`config.mk`:
```
export PLATFORM = asap7
export DESIGN_NAME = cpu_sequencer_flat
export DESIGN_NICKNAME = d
export VERILOG_FILES = /design/src/rtl/cpu_pkg.sv /design/src/rtl/cpu_sequencer_if.sv /design/src/rtl/cpu_sequencer.sv /design/src/flat_wrapper.sv
export SDC_FILE = /design/constraint.sdc
export NUM_CORES = 1
export LEC_CHECK = 0
export BUFFER_PORTS_ARGS = -buffer_cell BUFx2_ASAP7_75t_R
export CORE_ASPECT_RATIO = 0.75
export CORE_MARGIN = 1.5
export CORE_UTILIZATION = 40
export CORNER = WC
export CTS_BUF_LIST = BUFx2_ASAP7_75t_R BUFx4_ASAP7_75t_R BUFx8_ASAP7_75t_R
export DETAILED_ROUTE_END_ITERATION = 8
export PLACE_DENSITY = 0.68
export SLEW_MARGIN = 25
export SYNTH_ARGS = -nofsm -noshare
export SYNTH_HDL_FRONTEND = slang
export SYNTH_SLANG_ARGS = --single-unit
```
`constraint.sdc`:
```
# times in ps, capacitances in fF
create_clock -name clock -period 500 [get_ports clock]
set_clock_uncertainty 10 [all_clocks]
set_input_delay 25 -clock clock [delete_from_list [all_inputs] [get_ports clock]]
set_output_delay 25 -clock clock [all_outputs]
set_load 5 [all_outputs]
```
`src/rtl/cpu_pkg.sv`:
```
// Shared definitions for the single-issue core.
// Sequencer states, opcodes and default load wait.
package cpu_pkg;

  typedef enum logic [1:0] {
    SEQ_IDLE    = 2'b00,
    SEQ_FETCH   = 2'b01,
    SEQ_EXECUTE = 2'b10,
    SEQ_STALL   = 2'b11
  } seq_state_e;

  localparam logic [6:0] OP_RTYPE  = 7'b0110011;
  localparam logic [6:0] OP_IMM    = 7'b0010011;
  localparam logic [6:0] OP_LOAD   = 7'b0000011;
  localparam logic [6:0] OP_STORE  = 7'b0100011;
  localparam logic [6:0] OP_BRANCH = 7'b1100011;
  localparam logic [6:0] OP_JAL    = 7'b1101111;
  localparam logic [6:0] OP_JALR   = 7'b1100111;
  localparam logic [6:0] OP_LUI    = 7'b0110111;

  localparam int DEFAULT_LOAD_WAIT = 1;

endpackage

```
`src/rtl/cpu_sequencer_if.sv`:
```
// Control/strobe bundle between host, control_unit,
// datapath and the sequencer.
interface cpu_sequencer_if #(
  parameter int RETIRE_WIDTH = 16
);
  logic                    processor_enable;
  logic                    memory_to_register;
  logic                    memory_write_in;
  logic                    register_write_in;
  logic                    instruction_load;
  logic                    pc_write;
  logic                    register_write;
  logic                    memory_write;
  logic [1:0]              state;
  logic [RETIRE_WIDTH-1:0] retired_count;

  modport master (
    output processor_enable,
    output memory_to_register,
    output memory_write_in,
    output register_write_in,
    input  instruction_load,
    input  pc_write,
    input  register_write,
    input  memory_write,
    input  state,
    input  retired_count
  );

  modport slave (
    input  processor_enable,
    input  memory_to_register,
    input  memory_write_in,
    input  register_write_in,
    output instruction_load,
    output pc_write,
    output register_write,
    output memory_write,
    output state,
    output retired_count
  );
endinterface

```
`src/rtl/cpu_sequencer.sv`:
```
// Multi-cycle FETCH/EXECUTE/STALL sequencer.
// Gates PC, IR, regfile and dmem write strobes.
module cpu_sequencer
  import cpu_pkg::*;
#(
  parameter int LOAD_WAIT_CYCLES = DEFAULT_LOAD_WAIT,
  parameter int RETIRE_WIDTH     = 16
) (
  input  logic             clock,
  input  logic             reset,
  cpu_sequencer_if.slave   bus
);

  seq_state_e              state_q, state_d;
  logic [1:0]              stall_q, stall_d;
  logic [RETIRE_WIDTH-1:0] count_q;
  logic                    retire;
  logic                    il, pw, rw, mw;
  logic                    en, ld;

  assign en = bus.processor_enable;
  assign ld = bus.memory_to_register;

  // State, stall counter and retire counter registers
  always_ff @(posedge clock or negedge reset) begin
    if (!reset) begin
      state_q <= SEQ_IDLE;
      stall_q <= 2'd0;
      count_q <= '0;
    end else begin
      state_q <= state_d;
      stall_q <= stall_d;
      if (retire) count_q <= count_q + 1'b1;
    end
  end

  // Next state and strobes; a started instruction always retires
  always_comb begin
    state_d = state_q;
    stall_d = stall_q;
    il      = 1'b0;
    pw      = 1'b0;
    rw      = 1'b0;
    mw      = 1'b0;
    retire  = 1'b0;
    unique case (state_q)
      SEQ_IDLE: begin
        if (en) state_d = SEQ_FETCH;
      end
      SEQ_FETCH: begin
        il      = en;
        state_d = en ? SEQ_EXECUTE : SEQ_IDLE;
      end
      SEQ_EXECUTE: begin
        mw = bus.memory_write_in & ~ld;
        if (ld && LOAD_WAIT_CYCLES > 0) begin
          stall_d = 2'(LOAD_WAIT_CYCLES - 1);
          state_d = SEQ_STALL;
        end else begin
          pw      = 1'b1;
          rw      = bus.register_write_in;
          retire  = 1'b1;
          state_d = en ? SEQ_FETCH : SEQ_IDLE;
        end
      end
      SEQ_STALL: begin
        if (stall_q != 2'd0) begin
          stall_d = stall_q - 2'd1;
        end else begin
          pw      = 1'b1;
          rw      = bus.register_write_in;
          retire  = 1'b1;
          state_d = en ? SEQ_FETCH : SEQ_IDLE;
        end
      end
    endcase
  end

  assign bus.instruction_load = reset & il;
  assign bus.pc_write         = reset & pw;
  assign bus.register_write   = reset & rw;
  assign bus.memory_write     = reset & mw;
  assign bus.state            = state_q;
  assign bus.retired_count    = count_q;

endmodule

```
`src/flat_wrapper.sv`:
```
// flat-port wrapper written by rule: the top's interface ports become plain ports
module cpu_sequencer_flat import cpu_pkg::*;
#(
  parameter int LOAD_WAIT_CYCLES = DEFAULT_LOAD_WAIT,
  parameter int RETIRE_WIDTH     = 16
)
  (clock, reset, bus_processor_enable, bus_memory_to_register, bus_memory_write_in, bus_register_write_in, bus_instruction_load, bus_pc_write, bus_register_write, bus_memory_write, bus_state, bus_retired_count);
  cpu_sequencer_if #(.RETIRE_WIDTH(RETIRE_WIDTH)) bus_i ();
  input  logic clock;
  input  logic reset;
  input wire logic [$bits(bus_i.processor_enable)-1:0] bus_processor_enable;
  input wire logic [$bits(bus_i.memory_to_register)-1:0] bus_memory_to_register;
  input wire logic [$bits(bus_i.memory_write_in)-1:0] bus_memory_write_in;
  input wire logic [$bits(bus_i.register_write_in)-1:0] bus_register_write_in;
  output wire logic [$bits(bus_i.instruction_load)-1:0] bus_instruction_load;
  output wire logic [$bits(bus_i.pc_write)-1:0] bus_pc_write;
  output wire logic [$bits(bus_i.register_write)-1:0] bus_register_write;
  output wire logic [$bits(bus_i.memory_write)-1:0] bus_memory_write;
  output wire logic [$bits(bus_i.state)-1:0] bus_state;
  output wire logic [$bits(bus_i.retired_count)-1:0] bus_retired_count;
  assign bus_i.processor_enable = bus_processor_enable;
  assign bus_i.memory_to_register = bus_memory_to_register;
  assign bus_i.memory_write_in = bus_memory_write_in;
  assign bus_i.register_write_in = bus_register_write_in;
  assign bus_instruction_load = bus_i.instruction_load;
  assign bus_pc_write = bus_i.pc_write;
  assign bus_register_write = bus_i.register_write;
  assign bus_memory_write = bus_i.memory_write;
  assign bus_state = bus_i.state;
  assign bus_retired_count = bus_i.retired_count;
  cpu_sequencer #(.LOAD_WAIT_CYCLES(LOAD_WAIT_CYCLES), .RETIRE_WIDTH(RETIRE_WIDTH)) u_core (.clock(clock), .reset(reset), .bus(bus_i));
endmodule
```
After elaboration in Yosys (flattened, before gate mapping):

Index checks and enable logic that the tools add are counted.

* flip-flop bits (word level): 20
* bits in latches: 0
* memory bits (writable): 0
* memory bits (read-only): 0
* bits of input ports: 6
* output and inout bits: 22
* word-level logic and storage cells: 40
* memories kept: 0

* add/subtract/negate cells: 2
* multiply operators: 0
* divide/modulo/power cells: 0
* $lt $le $gt $ge: 0
* equality and inequality tests: 7
* shift operators: 0
* mux-type cells: 17
* bitwise logic cells: 6
* reduce and logical (&&, ||, !) cells: 5

Operator list (number)
* 16-bit by 1-bit adder with 16-bit output (second input constant): 1
* 2-bit two-way mux: 6
* 2-bit one-hot mux with 4 select lines: 1
* 1-bit two-way mux: 7
* 2-bit inequality test (second input constant): 3
* 1-bit bitwise AND: 5
* 2-bit equality test (second input constant): 2
* 1-bit one-hot mux with 2 select lines: 2
* 2-bit one-hot mux with 2 select lines: 1
* 2-bit nonzero test: 2
* 3-bit AND reduction: 1
* 2-bit by 1-bit equality test with 1-bit output (second input constant): 1
* 2-bit logical NOT: 1
* 2-bit by 1-bit inequality test with 1-bit output (second input constant): 1
* 2-bit AND reduction: 1
* 2-bit by 1-bit subtractor with 2-bit output (second input constant): 1
* 1-bit inverter: 1

Depth between registers and ports, before layout:

Gate-level depths: netlist (run 1).

* depth after elaboration: 4
* depth in mapped cells: 6
* mapped depth without buffers: 5

Least setup slack after synthesis (run 1):

No wires, ideal clock.

* path type: flip-flop to flip-flop
* start: register u_core.state_q[1] (netlist: u_core.bus.state[1])
* end: register u_core.count_q[8] (netlist: u_core.bus.retired_count[8])
* library setup time: 34.8 ps
* arrival time: 349.4 ps
* required time: 455.2 ps
* setup slack: 105.8 ps
* stages on the path, launching flop included: 6
* path buffers: 1
* clock period less this slack: 394.2 ps
* cell sequence: DFFASRHQNx1 OR5x1 AO21x1 BUFx6f OR3x1 XNOR2x2

* cells in the longest elaborated chain, start to end: 2
* elaborated cells on any way between the ends: 3
* classes of those cells: 2 x eq/ne; 1 x mux

RTL lines
* start: declaration: line cpu_sequencer.sv:14 `seq_state_e state_q, state_d;`
* start signal: assignment: line cpu_sequencer.sv:31 `state_q <= state_d;`
* 2-bit equality test: line cpu_sequencer.sv:46 `unique case (state_q)`
* 1-bit one-hot mux with 2 select lines (*): line cpu_sequencer.sv:46
* end signal: assignment: line cpu_sequencer.sv:33 `if (retire) count_q <= count_q + 1'b1;`
* end: declaration: line cpu_sequencer.sv:16 `logic [RETIRE_WIDTH-1:0] count_q;`

Every way passes the cells marked *; elsewhere a longest branch is shown, timed or not.
A chain may end at the register's enable or synchronous reset.

Final worst setup path (run 1):

* start: register u_core.stall_q[0]
* end: output port bus_pc_write

* cells in the longest elaborated chain, start to end: 4

RTL lines
* start: declaration: line cpu_sequencer.sv:15 `logic [1:0] stall_q, stall_d;`
* start signal: assignment: line cpu_sequencer.sv:32 `stall_q <= stall_d;`
* 2-bit nonzero test: line cpu_sequencer.sv:67 `if (stall_q != 2'd0) begin`
* 1-bit two-way mux: line cpu_sequencer.sv:67
* 1-bit one-hot mux with 2 select lines: line cpu_sequencer.sv:46
* 1-bit bitwise AND: line cpu_sequencer.sv:80 `assign bus.pc_write = reset & pw;`
* end: declaration: line flat_wrapper.sv:16 `output wire logic [$bits(bus_i.pc_write)-1:0] bus_pc_write;`

Every way passes these cells.

==> impl_metrics.tcl, run 1 <==
set metrics [dict create \
    drv_cap 0 \
    drive_gt1_share_pct 35.3 \
    path_max_fanout 5 \
    grt_overflow 0 \
    via_count 1055 \
    path_delay_family "flip-flops" \
    fin_crit_sh_pct 93.1 \
    startpoint_type "register" \
    cts_root_buf "BUFx2" \
    cp-end-kind "primary output" \
    fillers 195 \
    seq_area_um2 7.58 \
    wl_m2_um 93 \
    detailedPlacementHpwl_um 219 \
    slowest_stage "DFFASRHQNx1" \
    initial_core_util_pct 41.9 \
    dieWidth_um 10.1 \
    io_buffers 27 \
    postRouteAntennaNets 0 \
    synthCells 101 \
    place_congestion 0.491 \
    seqPwrFrac_pct 38.5 \
    worst_slew_pin_slew_ps 136 \
    coreArea_um2 36.6 \
    p_leak_nw 194 \
    setup_viol 0 \
    final.setup.tns_ps 0 \
    drt_wl_total_um 277 \
    syn_area_per_cell_um2 0.152 \
    yosys_warnings 1 \
    clockPowerShare_pct 13.8 \
    synth_top_area_share_pct 49.5 \
    crit_chain "NAND2x1, OR2x2, AO21x1, INVx1, AND2x2, BUFx2" \
    ioPinCount 28 \
    drt_iter0_drc 18 \
    crit_type "reg -> out" \
    yosysSeqAreaShare_pct 49.5 \
    status "complete, no violations" \
    htree_levels 1 \
    internal_power_mw 0.0897 \
    hold_viol 0 \
    wl_m3_um 141 \
    rsz0062_at_grt "false" \
    final_nets 160 \
    synth_top_area_cell "DFFASRHQNx1" \
    grt_use_total_pct 4.35 \
    vias_per_cell 5.52 \
    cts_sinks 20 \
    place_inst 182 \
    cts_buffers 3 \
    powerDensity_nw_per_um2 7880 \
    fin_cells 191 \
    diodes 0 \
    first_global_vias 1077 \
    row_count 19 \
    wl_per_cell_um 1.45 \
    dr_wl_m4_um 24 \
    grt_pass1_wl_um 473 \
    synth_async_sr_flop_share_pct 100 \
    slew_violations 0 \
    postCtsSetupBuffers 0 \
    p_sw_mw 0.0653 \
    max_slew_margin_pct 57.6 \
    cts_tree "done" \
    multi_input_area_um2 6.49 \
    insertion_delay_ps 69 \
    drt_pass1_iterations 3 \
    synth-main-ff-cell "DFFASRHQNx1" \
    worstPathArrival_ps 431 \
    fin_crit_ps 466 \
    grt_max_degree 21 \
    synth_area_leaders "DFFASRHQNx1, XNOR2x2, XNOR2x1, INVx1, OR4x1" \
    worstPathRequired_ps 465 \
    path_clk_slew_ps 54 \
    fmax_mhz 2150 \
    hp-class "in -> async" \
    slowest_delay_ps 124 \
    clockBufferDepth 2 \
    area_growth_pct 28.5 \
    synth-seq-cells 20 \
    worst-path-buf-inv 2 \
    final_util_pct 53.9 \
    chipHeight_um 8.36 \
    drcViolationCount 0 \
    synth_cell_types 22 \
    sw_frac_of_total_pct 42.1 \
    combPwrFrac_pct 47.6 \
    die_area_um2 84.8 \
    ir_drop_mv 1.59 \
    syn_area_um2 15.3 \
]
synthesized netlist by cell type, types with 2 or more instances:
master	n
XNOR2x1	6
AO21x1	4
NAND2x1	2
OR5x1	3
INVx1	21
OAI21x1	2
OA21x2	2
OR3x1	7
OR4x1	7
NOR2x1	2
BUFx2	2
OR2x2	2
AND2x2	4
XNOR2x2	9
DFFASRHQNx1	20
AND3x1	2
metal layers:
layer,vias up,global-route usage (%),share of wire [%]
M2,572,8.55,34
M3,60,9.07,51
M1,402,-,-
M7,-,0,0
M6,0,0,0
M5,0,1.79,5.8
M4,21,1.85,8.7
registers in the layout, summed over array words and instances, names as in the netlist:
name                      flops
u_core.bus.retired_count     16
u_core.bus.state              2
u_core.stall_q                2
power groups by stage:
stage / combinational (mW) / clock, mW / sequential (mW)
after global placement: 0.0734 / 0 / 0.0607
after floorplan: 0.0609 / 0 / 0.0578
after global routing: 0.0773 / 0.0228 / 0.0609
after detailed placement: 0.0738 / 0 / 0.0611
final: 0.0739 / 0.0215 / 0.0598
after CTS: 0.0746 / 0.0219 / 0.0599
worst reg2reg max path, stage delays in order, from the launching register on:
cell and delay (ps):
DFFASRHQNx1 125, OR5x1 80, AO21x1 76, OR3x1 65
XNOR2x2 45
cell usage in the layout (no fill, tap or decap), drive strengths merged, types with 3 or more instances in the layout:
master     count
DFFASRHQN     20
BUF           36
AND2           4
OR5            3
OR3            7
AO21           4
TIEHI         20
OR4            7
XNOR2         15
INV           21
repair_timing:
item | CTS | global route
gates resized for setup | 0 | 0
hold buffers | 4 | 1
endpoints found under the setup margin | 0 | 0
endpoints found under the hold margin | 23 | 1
through the flow:
stage	hold slack (ps)	setup slack [ps]	area, um2	power (mW)
floorplan	-13.2	106	16.2	0.119
global placement	48.3	83.1	18.9	0.134
detailed placement	48.9	74.2	18.9	0.135
CTS	0.692	33.1	19.6	0.156
global route	12.6	14.9	19.7	0.161
finish	10.4	34.5	19.7	0.155
layout make-up:
type | instances | area share, %
inverter | 21 | 4.66
timing repair buffer | 32 | 11.8
multi-input combinational | 56 | 32.9
tie | 20 | 4.44
clock buffer | 4 | 2.00
sequential | 20 | 38.5
tap | 38 | 5.63
logic make-up after synthesis:
family	after synthesis	synth area share, %
compound gates	10	6.85
xor+xnor	15	16.3
buf+inv	24	7.90
flops	20	49.5
other cells	1	0.285
simple gates	31	19.2
final timing paths:
kind,startpoint,end,slack (ps),cells after the start
min in group clock,bus_memory_to_register,u_core.bus.state[1],18,4
min reg2reg,u_core.stall_q[1],u_core.stall_q[1],82,1
max,u_core.stall_q[0],bus_pc_write,34,6
max in group asynchronous,reset,u_core.bus.retired_count[2],425,3
min,reset,u_core.bus.state[0],10,3
max reg2reg,u_core.bus.state[1],u_core.bus.retired_count[11],74,4
(Power assumes the default switching activity.)
==> run 2: changes to the inputs <==
--- a/config.mk
+++ b/config.mk
@@ -7,12 +7,12 @@
 export LEC_CHECK = 0
 export BUFFER_PORTS_ARGS = -buffer_cell BUFx2_ASAP7_75t_R
 export CORE_ASPECT_RATIO = 0.75
-export CORE_MARGIN = 1.5
-export CORE_UTILIZATION = 40
+export CORE_MARGIN = 1
+export CORE_UTILIZATION = 54
 export CORNER = WC
 export CTS_BUF_LIST = BUFx2_ASAP7_75t_R BUFx4_ASAP7_75t_R BUFx8_ASAP7_75t_R
 export DETAILED_ROUTE_END_ITERATION = 8
-export PLACE_DENSITY = 0.68
+export PLACE_DENSITY = 0.86
 export SLEW_MARGIN = 25
 export SYNTH_ARGS = -nofsm -noshare
 export SYNTH_HDL_FRONTEND = slang
==> impl_metrics.tcl, run 2 (synthesis gave the netlist of run 1 again) <==
set metrics [dict create \
    status "complete, no violations" \
    drcViolationCount 0 \
    cts_tree "done" \
    area_growth_pct 25.8 \
    worstPathArrival_ps 431 \
    diodes 0 \
    setup_viol 0 \
    cts_root_buf "BUFx2" \
    final.setup.tns_ps 0 \
    final_area_um2 19.3 \
    dieWidth_um 8.15 \
    regToRegSetupSlack_ps 74 \
    grt_pass1_wl_um 456 \
    p_leak_nw 190 \
    fillers 150 \
    chipHeight_um 6.61 \
    ir_drop_mv 1.71 \
    crit_type "reg -> out" \
    wl_per_cell_um 1.42 \
    cts_buffers 3 \
    io_buffers 27 \
    max_slew_margin_pct 58.6 \
    detailedPlacementHpwl_um 207 \
    slew_violations 0 \
    clockBufferDepth 2 \
    drive_gt1_share_pct 34.4 \
    postRouteAntennaNets 0 \
    layout_commonest_cell "BUFx2" \
    ioPinCount 28 \
    worstPathRequired_ps 465 \
    whs_ps 8.28 \
    path_max_fanout 5 \
    hold_viol 0 \
    htree_levels 1 \
    place_area_um2 18.8 \
    final_nets 159 \
    fmax_mhz 2150 \
    postCtsSetupBuffers 0 \
    drv_cap 0 \
    grt_max_degree 21 \
    drt_pass1_iterations 2 \
    grt_overflow 0 \
    layout_common_cells "BUFx2, INVx1, DFFASRHQNx1, TIEHIx1, XNOR2x2" \
    row_count 16 \
    vias_per_cell 5.75 \
    insertion_delay_ps 68 \
    place_congestion 0.472 \
    ctsResizeCount 0 \
    hp-class "in -> reg" \
    die_area_um2 53.9 \
    grt_use_total_pct 6.82 \
    fin_crit_ps 466 \
    drt_iter0_drc 17 \
    startpoint_type "register" \
    largest_register_ffs 16 \
    drt_wl_total_um 260 \
    worst_slew_pin_slew_ps 132 \
    powerDensity_nw_per_um2 7750 \
    fin_crit_sh_pct 93.2 \
    design_power_total_mw 0.149 \
    via_count 1052 \
    initial_core_util_pct 58.1 \
    rsz0062_at_grt "false" \
    path_clk_slew_ps 49 \
    first_global_vias 1045 \
    coreArea_um2 26.4 \
    cts_sinks 20 \
    cp-end-kind "primary output" \
]
==> run 2: cell count changes in the layout (fill, tap and decap cells not counted), sizes merged <==
cell	previous run	this run
BUF	36	34
==> run 2: path summary, 6_finish.rpt <==
path	startpoint	endpoint	depth (start not counted)
min in group asynchronous	reset	u_core.bus.retired_count[3]	3
hold reg to reg	u_core.stall_q[1]	u_core.stall_q[1]	1
max in group asynchronous	reset	u_core.bus.retired_count[8]	3
setup / recovery	u_core.stall_q[0]	bus_pc_write	6
setup reg to reg	u_core.bus.state[1]	u_core.bus.retired_count[10]	4
hold / removal	bus_processor_enable	u_core.bus.state[0]	3
==> run 2: final cells by class <==
type / instances / area, um2 / share of cell area (%)
clock buffers: 3 / 0.219 / 1.13
inverters: 21 / 0.919 / 4.77
repair buffers: 31 / 2.26 / 11.7
tie cells: 20 / 0.875 / 4.54
flip-flops and latches: 20 / 7.58 / 39.3
well taps: 32 / 0.933 / 4.84
multi-input cells: 56 / 6.49 / 33.7
==> run 2: timing repair <==
| action | in CTS | in global routing |
|---|---|---|
| hold buffers | 4 | 0 |
| endpoints found under the hold margin | 22 | 0 |
| endpoints found under the setup margin | 0 | 0 |
==> run 2: worst max-delay path, cell delays in order, from the launching register on <==
cell	delay, ps
DFFASRHQNx1	122
NAND2x1	43
OR2x2	39
AO21x1	54
INVx1	29
AND2x2	34
BUFx2	40
==> run 2: power breakdown <==
part           total, mW  internal (mW)  switching (mW)
combinational     0.0741         0.0314          0.0426
sequential        0.0599         0.0481          0.0117
clock             0.0154        0.00487          0.0105
total              0.149         0.0844          0.0648
==> run 2: per-layer routing <==
metal  track usage, %  share of wire (%)  routed length [um]  vias to the layer above
M1                  -                  -                   -                      397
M2               13.8                 33                  87                      560
M3               13.9                 52                 136                       72
M4               2.59                8.5                  22                       23
M5               3.28                5.0                  13                        0
M6                  0                  0                   0                        0
M7                  0                  0                   0                        -
==> run 2: stage by stage <==
stage / worst slack, ps / util (%) / cells
4_1_cts: 33.3 / 73.1 / 183
3_3_place_gp: 83.1 / 71.2 / 176
6_report: 34.1 / 73.1 / 183
5_1_grt: 20.2 / 73.1 / 183
3_5_place_dp: 78.1 / 71.2 / 176
2_1_floorplan: 106 / - / 120
==> run 3: changes to the inputs <==
--- a/config.mk
+++ b/config.mk
@@ -5,14 +5,14 @@
 export SDC_FILE = /design/constraint.sdc
 export NUM_CORES = 1
 export LEC_CHECK = 0
-export BUFFER_PORTS_ARGS = -buffer_cell BUFx2_ASAP7_75t_R
 export CORE_ASPECT_RATIO = 0.75
 export CORE_MARGIN = 1
 export CORE_UTILIZATION = 54
 export CORNER = WC
 export CTS_BUF_LIST = BUFx2_ASAP7_75t_R BUFx4_ASAP7_75t_R BUFx8_ASAP7_75t_R
 export DETAILED_ROUTE_END_ITERATION = 8
-export PLACE_DENSITY = 0.86
+export DONT_BUFFER_PORTS = 1
+export PLACE_DENSITY = 0.77
 export SLEW_MARGIN = 25
 export SYNTH_ARGS = -nofsm -noshare
 export SYNTH_HDL_FRONTEND = slang
==> impl_metrics.tcl, run 3 (synthesis gave the netlist of run 1 again) <==
set metrics [dict create \
    layout_commonest_cell "INVx1" \
    wl_m3_um 116 \
    insertion_delay_ps 69 \
    path_delay_family "simple AND/OR/NAND/NOR gates" \
    largest_register_ffs 16 \
    grt_pass1_wl_um 414 \
    place_area_um2 16.9 \
    post-place-ws_ps 75.3 \
    r2r-start "u_core.bus.state[1]" \
    worst-path-buf-inv 1 \
    design_power_total_mw 0.146 \
    chipHeight_um 6.61 \
    path_max_fanout 5 \
    fmax_mhz 2250 \
    drt_iter0_drc 42 \
    htree_levels 1 \
    row_count 16 \
    slowest_stage "DFFASRHQNx1" \
    grt_overflow 0 \
    dr_wl_m4_um 31 \
    wl_per_cell_um 1.57 \
    drt_wl_total_um 257 \
    final.setup.tns_ps 0 \
    vias_per_cell 5.97 \
    sw_frac_of_total_pct 43.3 \
    ir_drop_mv 1.59 \
    slew_violations 0 \
    grt_max_degree 21 \
    cp-end-kind "primary output" \
    p_sw_mw 0.0630 \
    clockPowerShare_pct 14.4 \
    path_clk_slew_ps 52 \
    postCtsSetupBuffers 0 \
    worstPathRequired_ps 465 \
    slowest_delay_ps 124 \
    seqPwrFrac_pct 40.5 \
    clockBufferDepth 2 \
    hold_viol 0 \
    wl_m2_um 90 \
    final_util_pct 68.3 \
    area_growth_pct 17.4 \
    critPathLaunch "u_core.stall_q[0]" \
    max_slew_margin_pct 53.6 \
    crit_chain "NAND2x1, OR2x2, AO21x1, INVx1, AND3x1" \
    io_buffers 0 \
    internal_power_mw 0.0825 \
    final_nets 139 \
    layout_common_cells "INVx1, DFFASRHQNx1, TIEHIx1, BUFx2, XNOR2x2" \
    crit_type "reg -> out" \
    via_count 979 \
    detailedPlacementHpwl_um 188 \
    cts_tree "done" \
    worstPathArrival_ps 410 \
    cts_buffers 3 \
    whs_ps 21.7 \
    seq_area_um2 7.58 \
    fin_crit_ps 445 \
    top_layer_used "M5" \
    ioPinCount 28 \
    fin_crit_sh_pct 89.0 \
    place_inst 150 \
    first_global_vias 862 \
    die_area_um2 53.9 \
    p_leak_nw 165 \
    dieWidth_um 8.15 \
    place_congestion 0.501 \
    grt_use_total_pct 6.30 \
    rsz0062_at_grt "false" \
    ctsResizeCount 0 \
    setup_ws_ps 55.2 \
    final_area_um2 18.0 \
    drt_pass1_iterations 2 \
    setup_viol 0 \
    hp-class "in -> async" \
    combPwrFrac_pct 45.2 \
    drv_cap 0 \
    worst_slew_pin_slew_ps 148 \
    fillers 141 \
    initial_core_util_pct 58.1 \
    powerDensity_nw_per_um2 8100 \
    status "complete, no violations" \
    postRouteAntennaNets 0 \
    drive_gt1_share_pct 25.0 \
    multi_input_area_um2 6.49 \
    fin_cells 164 \
    drcViolationCount 0 \
    coreArea_um2 26.4 \
    startpoint_type "register" \
    cts_root_buf "BUFx2" \
    cts_sinks 20 \
    diodes 0 \
]
## run 3: cell count changes in the layout (fill, tap and decap cells not counted), sizes merged
cell / previous run / this run
BUF: 34 / 15
## run 3: final timing paths
path                                                 to  depth (start not counted)  slack [ps]
max in group asynchronous   u_core.bus.retired_count[6]                          4         417
setup reg to reg           u_core.bus.retired_count[10]                          4          69
hold / removal              u_core.bus.retired_count[8]                          4          22
hold reg to reg                       u_core.stall_q[1]                          1          84
setup / recovery                     bus_register_write                          5          55
min in group clock                    u_core.stall_q[1]                          5          28
## run 3: final cells by class
cell class                      count  share of cell area [%]
Sequential cell                    20                    42.1
Multi-Input combinational cell     56                    36.1
Tap cell                           32                    5.19
Inverter                           21                    5.11
Tie cell                           20                    4.86
Timing Repair Buffer               11                    4.46
Clock buffer                        4                    2.19
## run 3: layer usage
metal,global-route usage [%],vias to the layer above
M1,-,360
M2,13.2,524
M3,11.0,73
M4,3.89,22
M5,3.28,0
M6,0,0
M7,0,-
## run 3: power by group through the flow
stage / logic (mW) / clock network [mW] / registers [mW]
2_1_floorplan: 0.0609 / 0 / 0.0578
3_3_place_gp: 0.0623 / 0 / 0.0598
3_5_place_dp: 0.0631 / 0 / 0.0601
4_1_cts: 0.0658 / 0.0212 / 0.0589
5_1_grt: 0.0685 / 0.0225 / 0.0599
6_report: 0.0658 / 0.0209 / 0.0590
## run 3: worst reg2reg max path: cells and delay by family, from the launching register on
family,cells,stage delay [ps]
XOR/XNOR,1,21
AO/OA/AOI/OAI,1,76
flip-flops,1,124
AND/OR/NAND/NOR,2,172
## run 3: what timing repair did
| item | in CTS | in global routing |
|---|---|---|
| hold endpoints to repair | 24 | 1 |
| setup endpoints to repair | 0 | 0 |
| hold buffers | 9 | 1 |
